==> config.mk <==
export PLATFORM = ihp-sg13g2
export DESIGN_NAME = memory_arbiter
export DESIGN_NICKNAME = d
export VERILOG_FILES = /design/src/rtl/memory_arbiter.sv
export SDC_FILE = /design/constraint.sdc
export NUM_CORES = 1
export LEC_CHECK = 0
export ABC_AREA = 1
export BUFFER_PORTS_ARGS = -buffer_cell sg13g2_buf_2
export CAP_MARGIN = 25
export CORE_MARGIN = 17
export CORE_UTILIZATION = 30
export CTS_CLUSTER_SIZE = 8
export DETAILED_ROUTE_END_ITERATION = 7
export PLACE_DENSITY = 0.65
export SLEW_MARGIN = 15
export SYNTH_ARGS = -nofsm -noshare
export SYNTH_HDL_FRONTEND = slang
export SYNTH_SLANG_ARGS = --single-unit
==> constraint.sdc <==
create_clock -name i_clk -period 2.65 [get_ports i_clk]
set_input_delay 0.1325 -clock i_clk [delete_from_list [all_inputs] [get_ports i_clk]]
set_output_delay 0.1325 -clock i_clk [all_outputs]
set_load 0.05 [all_outputs]
==> src/rtl/memory_arbiter.sv <==
// Arbiter/sequencer sharing one single-ported memory between instruction fetch and data access.
// Runs an IDLE -> ACCESS -> RESP cycle per grant; every output comes straight from a register.
module memory_arbiter #(
  parameter int unsigned ARB_MODE    = 0,
  parameter int unsigned ALIGN_CHECK = 1
) (
  input  logic        i_clk,
  input  logic        i_rst,
  input  logic        i_if_req,
  input  logic [29:0] i_if_addr,
  output logic        o_if_ack,
  output logic [31:0] o_if_rdata,
  output logic        o_if_err,
  input  logic        i_dm_req,
  input  logic        i_dm_we,
  input  logic [29:0] i_dm_addr,
  input  logic [31:0] i_dm_wdata,
  output logic        o_dm_ack,
  output logic [31:0] o_dm_rdata,
  output logic        o_dm_err,
  output logic [29:0] o_memory_addr,
  output logic        o_memory_as_,
  output logic        o_memory_rw,
  output logic [31:0] o_memory_wr_data,
  input  logic [31:0] i_memory_rd_data,
  output logic        o_busy
);

  typedef enum logic [1:0] {StIdle, StAccess, StResp} state_e;

  state_e      r_state, w_state_d;
  logic        r_last_dm, w_last_dm_d;
  logic        r_grant_dm, w_grant_dm_d;
  logic        r_we, w_we_d;
  logic        r_if_ack, w_if_ack_d, r_dm_ack, w_dm_ack_d;
  logic        r_if_err, w_if_err_d, r_dm_err, w_dm_err_d;
  logic [31:0] r_if_rdata, w_if_rdata_d, r_dm_rdata, w_dm_rdata_d;
  logic [29:0] r_mem_addr, w_mem_addr_d;
  logic        r_mem_as_n, w_mem_as_n_d, r_mem_rw, w_mem_rw_d;
  logic [31:0] r_mem_wr_data, w_mem_wr_data_d;
  logic        r_busy, w_busy_d;
  logic        w_pick_dm, w_misalign;
  logic [29:0] w_sel_addr;

  always_ff @(posedge i_clk or posedge i_rst) begin
    if (i_rst) begin
      r_state       <= StIdle;
      r_last_dm     <= 1'b1;  // IF wins the first tie
      r_grant_dm    <= 1'b0;
      r_we          <= 1'b0;
      r_if_ack      <= 1'b0;
      r_dm_ack      <= 1'b0;
      r_if_err      <= 1'b0;
      r_dm_err      <= 1'b0;
      r_if_rdata    <= '0;
      r_dm_rdata    <= '0;
      r_mem_addr    <= '0;
      r_mem_as_n    <= 1'b1;
      r_mem_rw      <= 1'b1;
      r_mem_wr_data <= '0;
      r_busy        <= 1'b0;
    end else begin
      r_state       <= w_state_d;
      r_last_dm     <= w_last_dm_d;
      r_grant_dm    <= w_grant_dm_d;
      r_we          <= w_we_d;
      r_if_ack      <= w_if_ack_d;
      r_dm_ack      <= w_dm_ack_d;
      r_if_err      <= w_if_err_d;
      r_dm_err      <= w_dm_err_d;
      r_if_rdata    <= w_if_rdata_d;
      r_dm_rdata    <= w_dm_rdata_d;
      r_mem_addr    <= w_mem_addr_d;
      r_mem_as_n    <= w_mem_as_n_d;
      r_mem_rw      <= w_mem_rw_d;
      r_mem_wr_data <= w_mem_wr_data_d;
      r_busy        <= w_busy_d;
    end
  end

  always_comb begin
    w_pick_dm  = (ARB_MODE == 1) ? i_dm_req : (i_dm_req && (!i_if_req || !r_last_dm));
    w_sel_addr = w_pick_dm ? i_dm_addr : i_if_addr;
    w_misalign = (ALIGN_CHECK != 0) && (w_sel_addr[1:0] != 2'b00);

    w_state_d       = r_state;
    w_last_dm_d     = r_last_dm;
    w_grant_dm_d    = r_grant_dm;
    w_we_d          = r_we;
    w_if_ack_d      = 1'b0;
    w_dm_ack_d      = 1'b0;
    w_if_err_d      = r_if_err;
    w_dm_err_d      = r_dm_err;
    w_if_rdata_d    = r_if_rdata;
    w_dm_rdata_d    = r_dm_rdata;
    w_mem_addr_d    = r_mem_addr;
    w_mem_as_n_d    = 1'b1;
    w_mem_rw_d      = 1'b1;
    w_mem_wr_data_d = r_mem_wr_data;

    unique case (r_state)
      StIdle: begin
        if (i_if_req || i_dm_req) begin
          w_grant_dm_d    = w_pick_dm;
          w_last_dm_d     = w_pick_dm;
          w_we_d          = w_pick_dm & i_dm_we;
          w_mem_addr_d    = w_sel_addr;
          w_mem_wr_data_d = w_pick_dm ? i_dm_wdata : 32'h0;
          if (w_misalign) begin
            // Error response goes out directly, skipping the memory cycle
            w_state_d = StResp;
            if (w_pick_dm) begin
              w_dm_ack_d   = 1'b1;
              w_dm_err_d   = 1'b1;
              w_dm_rdata_d = 32'h0;
            end else begin
              w_if_ack_d   = 1'b1;
              w_if_err_d   = 1'b1;
              w_if_rdata_d = 32'h0;
            end
          end else begin
            w_state_d    = StAccess;
            w_mem_as_n_d = 1'b0;
            w_mem_rw_d   = ~(w_pick_dm & i_dm_we);
          end
        end
      end
      StAccess: begin
        w_state_d = StResp;
        if (r_grant_dm) begin
          w_dm_ack_d   = 1'b1;
          w_dm_err_d   = 1'b0;
          w_dm_rdata_d = r_we ? 32'h0 : i_memory_rd_data;
        end else begin
          w_if_ack_d   = 1'b1;
          w_if_err_d   = 1'b0;
          w_if_rdata_d = i_memory_rd_data;
        end
      end
      StResp:  w_state_d = StIdle;
      default: w_state_d = StIdle;
    endcase

    w_busy_d = (w_state_d != StIdle);
  end

  assign o_if_ack         = r_if_ack;
  assign o_if_rdata       = r_if_rdata;
  assign o_if_err         = r_if_err;
  assign o_dm_ack         = r_dm_ack;
  assign o_dm_rdata       = r_dm_rdata;
  assign o_dm_err         = r_dm_err;
  assign o_memory_addr    = r_mem_addr;
  assign o_memory_as_     = r_mem_as_n;
  assign o_memory_rw      = r_mem_rw;
  assign o_memory_wr_data = r_mem_wr_data;
  assign o_busy           = r_busy;

endmodule

-- Word level (Yosys, flattened, before mapping)
Index checks and enable logic that the tools add are counted.
Widths: inputs -> output; s select.
- reduce and logical (&&, ||, !) cells: 12
- equality and inequality tests: 7
- bitwise operators: 2
- muxes and demuxes: 42
- operator list (operator ; number):
    $mux 32 ; 10
    $pmux 32 s2 ; 2
    $mux 30 ; 1
    $mux 1 ; 22
    $ne 2x2->1 const B ; 6
    $reduce_and 5->1 ; 2
    $pmux 1 s2 ; 4
    $reduce_bool 2->1 ; 3
    $mux 2 ; 2
    $pmux 2 s2 ; 1
    $eq 2x1->1 const B ; 1
    $logic_not 1->1 ; 2
    $logic_not 2->1 ; 1
    $logic_or 1x1->1 ; 2
    $reduce_and 2->1 ; 1
    $and 1x1->1 ; 1
    $logic_and 1x1->1 ; 1
    $not 1->1 ; 1
- bits of input ports: 129
- register bits after elaboration: 138
- output and inout bits: 133
- word-level logic and storage cells: 78

-- Longest topological paths before layout
Gate-level depths: netlist (run 1).
- depth in word-level cells: 9
- mapped depth: 15
- mapped depth without buffers: 11

-- Worst setup path after synthesis (run 1)
No wires, ideal clock.
- kind: flip-flop to flip-flop
- start: register r_last_dm
- end: register r_if_rdata[0] (netlist: o_if_rdata[0])
- setup slack: 1.527 ns
- required time: 2.531 ns
- buffers on the path: 5
- cell stages (with the launch flop): 16
- library setup time: 0.119 ns
- arrival: 1.004 ns
- period minus slack after synthesis: 1.123 ns
- path through: dfrbpq_1 > inv_2 > nand2_2 > nand2_2 > inv_2 > nand2_2 > buf_8 > o21ai_1 > buf_4 > nor2_2 > buf_8 > nand2_2 > buf_8 > buf_8 > nand2_2 > nand2_1
- longest elaborated chain between the ends: 7
- elaborated cells between the ends (all ways): 8
- those cells by class: 2 x eq/ne; 1 x mux; 5 x reduce/logical
- ends and longest elaborated chain (item ; RTL line ; source):
    from (decl) ; 32 ; logic r_last_dm, w_last_dm_d;
    from (signal assigned) ; 64 ; r_last_dm <= w_last_dm_d;
    $logic_not 1->1 * ; 82 ; w_pick_dm = (ARB_MODE == 1) ? i_dm_req : (i_dm_req && (!i_if_req || !r_last_dm));
    $logic_or 1x1->1 * ; 82 ;
    $logic_and 1x1->1 * ; 82 ;
    $mux 30 ; 83 ; w_sel_addr = w_pick_dm ? i_dm_addr : i_if_addr;
    $reduce_bool 2->1 ; 84 ; w_misalign = (ALIGN_CHECK != 0) && (w_sel_addr[1:0] != 2'b00);
    $ne 2x2->1 (no line) ; n/a ;
    $reduce_and 5->1 (no line) * ; n/a ;
    to (signal assigned) ; 71 ; r_if_rdata <= w_if_rdata_d;
    to (decl) ; 37 ; logic [31:0] r_if_rdata, w_if_rdata_d, r_dm_rdata, w_dm_rdata_d;
Mark *: on every way between the ends. The rest lies on a longest branch, timed or not.
A chain may end at the register's enable or synchronous reset.

-- Worst setup path after layout (run 1)
- start: register r_last_dm
- end: register r_mem_addr[18] (netlist: o_memory_addr[18])
- longest elaborated chain between the ends: 4
- ends and longest elaborated chain (item ; RTL line ; source):
    $logic_not 1->1 ; 82 ;
    $logic_or 1x1->1 ; 82 ;
    $logic_and 1x1->1 ; 82 ;
    $mux 30 ; 83 ;
    to (signal assigned) ; 73 ; r_mem_addr <= w_mem_addr_d;
    to (decl) ; 38 ; logic [29:0] r_mem_addr, w_mem_addr_d;
No other way between the ends.

==> results.sh, run 1 <==
export IMPL_status="finished with violations"
export IMPL_violations="max-fanout violations"
export IMPL_grt_pass1_wl_mm=48.5
export IMPL_grt_max_degree=17
export IMPL_p_leak_nw=1430
export IMPL_synthCells=737
export IMPL_drv_fanout=1
export IMPL_rows=51
export IMPL_coreArea_mm2=0.0378
export IMPL_fmax_ghz=0.527
export IMPL_slew_headroom=0.888
export IMPL_cp_cell_sequence="inv_2 -> nand2_2 -> nand2_2 -> inv_2 -> nand2_2 -> inv_1 -> buf_2 -> buf_1 -> buf_1 -> nand2_1 -> nand3_1 -> dlygate4sd3_1"
export IMPL_htreeDepth=5
export IMPL_finalSetupTns_ps=0
export IMPL_hold_path_class="in -> reg"
export IMPL_hp_start="i_memory_rd_data[17]"
export IMPL_grt_pass1_vias=6744
export IMPL_critPathKind="reg -> reg"
export IMPL_finalSetupViolCount=0
export IMPL_power_density_mw_per_mm2=551
export IMPL_cts_sinks=138
export IMPL_pre_cts_slack_ps=1010
export IMPL_slowest_stage="dlygate4sd3_1"
export IMPL_r2r_slack_ps=750
export IMPL_avgSynthCellArea_um2=15.7
export IMPL_start_kind="flip-flop"
export IMPL_cts_buffers=49
export IMPL_die_w_um=230
export IMPL_yosysUniqueCellTypes=19
export IMPL_maxCapViolations=0
export IMPL_firstDrtPassIters=4
export IMPL_internal_power_mw=6.45
export IMPL_holdWs_ps=31.9
export IMPL_root_buffer="buf_8"
export IMPL_metal3_usage=0.142
export IMPL_cpPeakStageDelay_ps=390
export IMPL_antenna_cells=0
export IMPL_ys_warn_count=1
export IMPL_wire_per_inst_um=27.5
export IMPL_power_switching_mw=2.98
export IMPL_rsz0062_at_grt="false"
export IMPL_cts_tree="built"
export IMPL_synth_area_mm2=0.0115
export IMPL_worstPathMaxFanout=8
export IMPL_fin_crit_ps=1900
export IMPL_r2r_end="o_memory_addr[18]"
export IMPL_die_h_um=230
export IMPL_hold_buffers=92
export IMPL_antenna_found_initial=0
export IMPL_worstPathRequired_ps=2890
export IMPL_power_share_clock=0.273
export IMPL_ys_ff_latch=138
export IMPL_yosysSeqAreaShare=0.586
export IMPL_placed_cell_area_mm2=0.0140
export IMPL_ant_nets=0
export IMPL_p_sw_frac=0.316
export IMPL_ir_drop_mv=20.4
export IMPL_tightest_slew_ps=280
export IMPL_cts_setup_buffers=0
export IMPL_start_util=0.306
export IMPL_grtUsageTotal=0.0807
export IMPL_die_area_mm2=0.0530
export IMPL_slew_viol_final=0
export IMPL_totalWireLength_mm=32.7
export IMPL_cts_resized=0
export IMPL_syn_to_final_growth_pct=48.2
export IMPL_crit_top_cell="nand2_2"
export IMPL_cts_path_max_buffers=3
export IMPL_grt_overflow=0
export IMPL_synth_nets=866
export IMPL_grt_use_metal4=0.00165
export IMPL_cp_startpoint="r_last_dm"
export IMPL_yosysTopAreaCell="dfrbpq_1"
export IMPL_finalClockSkew_ps=7.09
export IMPL_layout_worst_path_cycle_share=0.716
export IMPL_cp_endpoint="o_memory_addr[18]"
export IMPL_insertion_delay_ps=370
export IMPL_drive_above_1_share=0.291
export IMPL_setup_ws_ps=752
export IMPL_cp_arrival_ps=2140
export IMPL_p_comb_frac=0.311
export IMPL_routed_via_density=5.30
export IMPL_first_iter_violations=247
export IMPL_port_buffers=261
export IMPL_busiest_layer="Metal2"
export IMPL_r2r_start="r_last_dm"
export IMPL_tap_cells=0
export IMPL_ys_top_cells_by_area="dfrbpq_1 59%, nand2_1 14%, nand3_1 7.1%"
export IMPL_vias=6291
export IMPL_reg2regPathDepth=12
export IMPL_grt_use_metal2=0.183
export IMPL_routabilityCongestion=0.623
export IMPL_final_design_area_no_fill_mm2=0.0171
export IMPL_seqPwrFrac=0.417
export IMPL_finish_net_count=1308
export IMPL_io_pins=262
export IMPL_dp_hpwl_mm=24.0
export IMPL_yosysTopAreaCellShare=0.586
export IMPL_endpoint_kind="flip-flop"
export IMPL_finalHoldViolations=0
export IMPL_drt_drc_violations_left=0
export IMPL_clkSlewWorstSetupHoldPaths_ps=30
==> routing by layer <==
layer,vias to the layer above,routed length [um],share of wire
Metal5,-,34,0.0010
Metal4,2,570,0.017
Metal3,108,16000,0.49
Metal2,2880,16100,0.49
Metal1,3301,-,-
==> power groups by stage <==
stage                     logic, mW  clock network [mW]  registers [mW]
after CTS                      2.89                2.61            3.92
final                          2.93                2.57            3.93
after global routing           3.12                2.72            3.97
after detailed placement       2.59                   0            3.93
after floorplan               0.860                   0            4.86
after global placement         2.56                   0            3.94
==> cells in the final DEF, fill, tap and decap left out <==
cell type | netlist | final
a21oi_1 | 3 | 3
a22oi_1 | 6 | 6
buf_1 | 30 | 86
buf_16 | 0 | 16
buf_2 | 10 | 264
buf_8 | 6 | 33
dfrbpq_1 | 138 | 138
dlygate4sd3_1 | 0 | 92
inv_1 | 86 | 95
inv_2 | 3 | 4
nand2_1 | 219 | 219
nand2_2 | 25 | 25
nand2b_1 | 2 | 2
nand2b_2 | 1 | 1
nand3_1 | 90 | 90
nor2_1 | 35 | 35
nor2_2 | 2 | 2
nor2b_2 | 1 | 1
nor3_1 | 33 | 33
o21ai_1 | 42 | 42
==> worst min-delay path by stage <==
stage                     end  slack (ps)  depth (start not counted)
2_1_floorplan     o_memory_rw         230                          2
3_3_place_gp   o_if_rdata[22]         280                          2
3_5_place_dp    o_if_rdata[5]         280                          2
4_1_cts        o_if_rdata[17]           2                          5
5_1_grt        o_dm_rdata[22]          30                          2
6_report       o_if_rdata[17]          30                          5
==> cells in the mapped netlist <==
cell type,number
o21ai_1,42
nor2_1,35
a22oi_1,6
inv_1,86
nand2_1,219
buf_4,5
buf_1,30
a21oi_1,3
buf_2,10
buf_8,6
nand2b_2,1
dfrbpq_1,138
nor3_1,33
nand2_2,25
inv_2,3
nand2b_1,2
nand3_1,90
nor2b_2,1
nor2_2,2
==> sequential cells by signal (all words and copies together) (netlist names), 2 cells and up <==
signal	flops
o_memory_wr_data	32
o_dm_rdata	32
o_memory_addr	30
o_if_rdata	32
r_state	2
==> cells by family (layout without fill, tap and decap cells) <==
group / after synthesis / in the layout / share of synthesized area
simple gates: 408 / 408 / 0.286
buf+inv: 140 / 590 / 0.0877
flops: 138 / 138 / 0.586
compound gates: 51 / 51 / 0.0410
==> per-stage QoR <==
| step | std cells | power, mW | utilization |
|---|---|---|---|
| final | 1187 | 9.43 | 0.453 |
| after global routing | 1187 | 9.81 | 0.453 |
| after CTS | 1187 | 9.43 | 0.453 |
| after detailed placement | 1036 | 6.52 | 0.372 |
| after global placement | 1036 | 6.49 | 0.372 |
| after floorplan | 737 | 5.72 | - |
==> area by class of cell <==
type	instances	area, um2
sequential	138	6760
multi-input combinational	459	3770
inverter	89	492
clock inverter	10	54.4
timing repair buffer	442	4520
clock buffer	49	1500
fill	2201	20600
==> worst max-delay path, delay by kind of cell (launching register included) <==
kind	cells	cell delay, ps
buffers and inverters	7	1230
and+or+nand+nor	5	390
DFF	1	170
Note: power is estimated with default switching activity, not from simulation.
==> inputs of run 2 (changes only) <==
Clock period 2.65 ns to 1.7 ns, I/O delays scaled along.
==> results.sh, run 2 (same netlist as run 1, synthesis figures left out) <==
export IMPL_status="finished with violations"
export IMPL_violations="max-fanout violations"
export IMPL_finalSetupTns_ps=0
export IMPL_first_iter_violations=304
export IMPL_htreeDepth=5
export IMPL_grt_pass1_wl_mm=50.5
export IMPL_cts_buffers=49
export IMPL_tap_cells=0
export IMPL_route_metal3_wl_mm=16.8
export IMPL_die_h_um=230
export IMPL_endpoint_kind="flip-flop"
export IMPL_io_pins=262
export IMPL_hold_path_class="in -> reg"
export IMPL_cts_tree="built"
export IMPL_finalHoldViolations=0
export IMPL_grtUsageTotal=0.0844
export IMPL_finalClockSkew_ps=5.81
export IMPL_cts_setup_buffers=0
export IMPL_port_buffers=261
export IMPL_ant_nets=0
export IMPL_die_w_um=230
export IMPL_antenna_found_initial=0
export IMPL_start_kind="flip-flop"
export IMPL_grt_pass1_vias=7066
export IMPL_drt_drc_violations_left=0
export IMPL_power_density_mw_per_mm2=839
export IMPL_ir_drop_mv=12.8
export IMPL_fmax_ghz=0.646
export IMPL_worstPathRequired_ps=1940
export IMPL_insertion_delay_ps=370
export IMPL_mostFrequentLayoutCells="267 x buf_2, 219 x nand2_1, 138 x dfrbpq_1, 119 x dlygate4sd3_1, 94 x inv_1"
export IMPL_firstDrtPassIters=5
export IMPL_coreArea_mm2=0.0378
export IMPL_slew_viol_final=0
export IMPL_crit_family="buffers and inverters"
export IMPL_cp_arrival_ps=1790
export IMPL_grt_overflow=0
export IMPL_p_leak_nw=1400
export IMPL_finalSetupViolCount=0
export IMPL_dr_wl_metal4_um=866
export IMPL_layout_commonest_cell="buf_2"
export IMPL_die_area_mm2=0.0530
export IMPL_fin_crit_ps=1550
export IMPL_totalWireLength_mm=34.2
export IMPL_finish_net_count=1345
export IMPL_rows=51
export IMPL_routed_via_density=5.37
export IMPL_grt_max_degree=17
export IMPL_maxCapViolations=0
export IMPL_slew_headroom=0.902
export IMPL_dp_hpwl_mm=24.4
export IMPL_worstPathMaxFanout=8
export IMPL_tightest_slew_ps=246
export IMPL_cpPeakStageDelay_ps=410
export IMPL_layout_worst_path_cycle_share=0.911
export IMPL_start_util=0.306
export IMPL_rsz0062_at_grt="false"
export IMPL_routabilityCongestion=0.634
export IMPL_wire_per_inst_um=27.9
export IMPL_syn_to_final_growth_pct=52.9
export IMPL_vias=6571
export IMPL_cp_cell_sequence="inv_1 -> nand2b_2 -> nor2b_2 -> inv_2 -> buf_1 -> buf_2 -> a22oi_1 -> o21ai_1 -> dlygate4sd3_1"
export IMPL_antenna_cells=0
export IMPL_drv_fanout=1
export IMPL_root_buffer="buf_8"
export IMPL_critPathKind="reg -> reg"
export IMPL_cts_sinks=138
export IMPL_clkSlewWorstSetupHoldPaths_ps=30
export IMPL_slowest_stage="dlygate4sd3_1"
export IMPL_placed_cell_area_mm2=0.0141
export IMPL_path_buf_inv=5
export IMPL_cts_path_max_buffers=3
export IMPL_final_design_area_no_fill_mm2=0.0176
export IMPL_drive_above_1_share=0.288
export IMPL_wl_metal2_mm=16.5
export IMPL_r2r_slack_ps=150
export IMPL_fillers=2189
## run 2: power breakdown
group | internal (mW) | total (mW) | switching (mW)
Clock | 2.80 | 4.02 | 1.21
Combinational | 1.58 | 4.68 | 3.10
Sequential | 5.76 | 6.12 | 0.364
Total | 10.1 | 14.8 | 4.67
## run 2: layer usage
metal,GRT usage,part of all wire
Metal4,0.000661,0.025
Metal3,0.149,0.49
Metal2,0.192,0.48
Metal5,0,0.00038
## run 2: timing repair
action | in CTS | in global routing
hold buffers | 117 | 2
gates resized for setup | 0 | 2
endpoints found under the hold margin | 114 | 3
setup endpoints to repair | 0 | 9
## run 2: worst min-delay path: cells and delay by family
family,cells,cell delay (ps)
compound gates,1,60
buf+inv,2,90
simple gates,2,110
## run 2: worst paths after layout
kind	start	end	cells past startpoint
setup / recovery	r_state[1]	o_memory_addr[10]	9
setup reg to reg	r_state[1]	o_memory_addr[10]	9
min in group asynchronous	i_rst	o_if_rdata[19]	3
hold reg to reg	o_if_rdata[0]	o_if_rdata[0]	2
max in group asynchronous	i_rst	r_grant_dm	4
hold / removal	i_if_addr[1]	o_memory_addr[1]	5
## run 2: stage by stage
step / total power, mW / worst slack, ps / utilization / hold WS (ps) / std cells
4_1_cts: 14.8 / 97.2 / 0.466 / 0.193 / 1222
5_1_grt: 15.4 / 31.7 / 0.467 / 25.5 / 1224
6_report: 14.8 / 151 / 0.467 / 13.6 / 1224
3_5_place_dp: 10.2 / 268 / 0.375 / 263 / 1046
2_1_floorplan: 8.91 / 203 / - / 187 / 737
3_3_place_gp: 10.2 / 306 / 0.375 / 260 / 1046
## run 2: cell type report
| cell class | count | area, um2 | area share |
|---|---|---|---|
| Clock buffer | 49 | 1500 | 0.0852 |
| Clock inverter | 10 | 54.4 | 0.00308 |
| Inverter | 89 | 494 | 0.0280 |
| Multi-Input combinational cell | 459 | 3770 | 0.214 |
| Sequential cell | 138 | 6760 | 0.383 |
| Timing Repair Buffer | 479 | 5060 | 0.287 |
==> inputs of run 3 (changes only) <==
Settings changed: SETUP_SLACK_MARGIN set to 0.5.
==> results.sh, run 3 (same netlist as run 1, synthesis figures left out) <==
export IMPL_tightest_slew_ps=237
export IMPL_totalWireLength_mm=35.6
export IMPL_tap_cells=0
export IMPL_placed_cell_area_mm2=0.0141
export IMPL_grt_pass1_wl_mm=51.2
export IMPL_cp_arrival_ps=1470
export IMPL_antenna_found_initial=0
export IMPL_busiest_layer="Metal2"
export IMPL_fin_crit_ps=1230
export IMPL_r2r_slack_ps=470
export IMPL_grt_use_metal2=0.195
export IMPL_rows=51
export IMPL_worstPathRequired_ps=1940
export IMPL_p_leak_nw=1370
export IMPL_hold_path_depth=5
export IMPL_cts_tree="built"
export IMPL_finalSetupViolCount=0
export IMPL_firstDrtPassIters=4
export IMPL_r2r_start="r_last_dm"
export IMPL_fmax_ghz=0.815
export IMPL_ir_drop_mv=11.7
export IMPL_coreArea_mm2=0.0378
export IMPL_status="finished with violations"
export IMPL_slew_viol_final=0
export IMPL_ant_nets=0
export IMPL_violations="max-fanout violations"
export IMPL_min_to="o_dm_rdata[25]"
export IMPL_grt_overflow=0
export IMPL_grt_pass1_vias=7164
export IMPL_io_pins=262
export IMPL_hold_path_class="in -> reg"
export IMPL_htreeDepth=5
export IMPL_finalClockSkew_ps=8.89
export IMPL_r2r_end="o_memory_addr[0]"
export IMPL_start_kind="flip-flop"
export IMPL_die_area_mm2=0.0530
export IMPL_rsz0062_at_grt="true"
export IMPL_hp_start="i_memory_rd_data[25]"
export IMPL_clkSlewWorstSetupHoldPaths_ps=30
export IMPL_grt_use_metal4=0.00190
export IMPL_drive_above_1_share=0.342
export IMPL_layout_commonest_cell="buf_2"
export IMPL_dp_hpwl_mm=24.6
export IMPL_routabilityCongestion=0.616
export IMPL_antenna_cells=0
export IMPL_die_h_um=230
export IMPL_worstPathMaxFanout=3
export IMPL_maxCapViolations=0
export IMPL_endpoint_kind="flip-flop"
export IMPL_die_w_um=230
export IMPL_cts_buffers=49
export IMPL_wire_per_inst_um=28.3
export IMPL_start_util=0.306
export IMPL_first_iter_violations=346
export IMPL_drt_drc_violations_left=0
export IMPL_drv_fanout=1
export IMPL_pre_cts_slack_ps=270
export IMPL_port_buffers=261
export IMPL_mostFrequentLayoutCells="280 x buf_2, 193 x nand2_1, 138 x dfrbpq_1, 119 x dlygate4sd3_1, 94 x inv_1"
export IMPL_grtUsageTotal=0.0857
export IMPL_slew_headroom=0.905
export IMPL_syn_to_final_growth_pct=61.9
export IMPL_root_buffer="buf_8"
export IMPL_routed_via_density=5.40
export IMPL_finalSetupTns_ps=0
export IMPL_holdWs_ps=16.4
export IMPL_power_density_mw_per_mm2=811
export IMPL_critPathKind="reg -> reg"
export IMPL_fillers=2116
export IMPL_insertion_delay_ps=370
export IMPL_vias=6791
export IMPL_cts_sinks=138
export IMPL_metal3_usage=0.150
export IMPL_final_design_area_no_fill_mm2=0.0187
export IMPL_finalHoldViolations=0
export IMPL_setup_ws_ps=473
export IMPL_reg2regPathDepth=15
export IMPL_finish_net_count=1378
export IMPL_cts_path_max_buffers=3
export IMPL_grt_max_degree=17
export IMPL_layout_worst_path_cycle_share=0.722
## run 3: changes by cell type in the layout (fill, tap and decap cells not counted), moves of 7 or more
cell     change
buf_1       -16
buf_16       +7
buf_2       +13
buf_4        +8
buf_8       +21
nand2_1     -26
nand2_2     +26
## run 3: cell type report
class	instances	area, um2	share of cell area
multi-input cells	459	3880	0.207
repair buffers	512	5990	0.321
clock buffers	49	1500	0.0805
clock inverters	10	54.4	0.00291
flip-flops and latches	138	6760	0.362
inverters	89	497	0.0266
## run 3: through the flow
stage / util / power [mW] / instances
after detailed placement: 0.374 / 10.2 / 1042
after global placement: 0.374 / 10.2 / 1042
after global routing: 0.495 / 15.7 / 1257
after floorplan: - / 8.90 / 737
after CTS: 0.473 / 14.6 / 1232
final: 0.495 / 15.2 / 1257
## run 3: critical path, cell delays in order, from the launching register on
cell and delay (ps):
dfrbpq_1 170, inv_2 30, nand2_2 40, nand2_2 70, nand2b_1 60, nand2_2 60
buf_1 70, buf_1 70, buf_1 70, buf_1 60, buf_1 70, buf_1 70
buf_1 60, buf_1 60, buf_1 70, a21oi_1 70
## run 3: repair_timing
action | CTS | global route
setup buffers | 12 | 25
hold buffers | 119 | 0
resized for setup | 42 | 85
hold endpoints to repair | 113 | 0
pin swaps | 4 | 8
gates cloned | 0 | 0
setup endpoints to repair | 85 | 122
## run 3: per-layer routing
| metal | part of all wire | up-vias | wire length, um |
|---|---|---|---|
| Metal1 | - | 3451 | - |
| Metal2 | 0.48 | 3130 | 17200 |
| Metal3 | 0.48 | 202 | 17200 |
| Metal4 | 0.033 | 8 | 1170 |
| Metal5 | 0.0015 | - | 52 |
## run 3: how the worst max path moves through the flow
stage / start / to / slack, ps / cells after the start
6_report: r_last_dm / o_memory_addr[0] / 470 / 15
5_1_grt: r_last_dm / o_memory_addr[0] / 390 / 15
4_1_cts: r_last_dm / o_dm_rdata[9] / 500 / 13
3_5_place_dp: r_last_dm / o_memory_wr_data[2] / 270 / 10
3_3_place_gp: r_last_dm / o_memory_wr_data[2] / 290 / 10
2_1_floorplan: r_last_dm / o_if_rdata[0] / 580 / 15
## run 3: where the power goes
part	internal [mW]	switching (mW)	total, mW
Combinational	1.81	3.22	5.03
Clock	2.80	1.20	4.00
Sequential	5.76	0.376	6.13
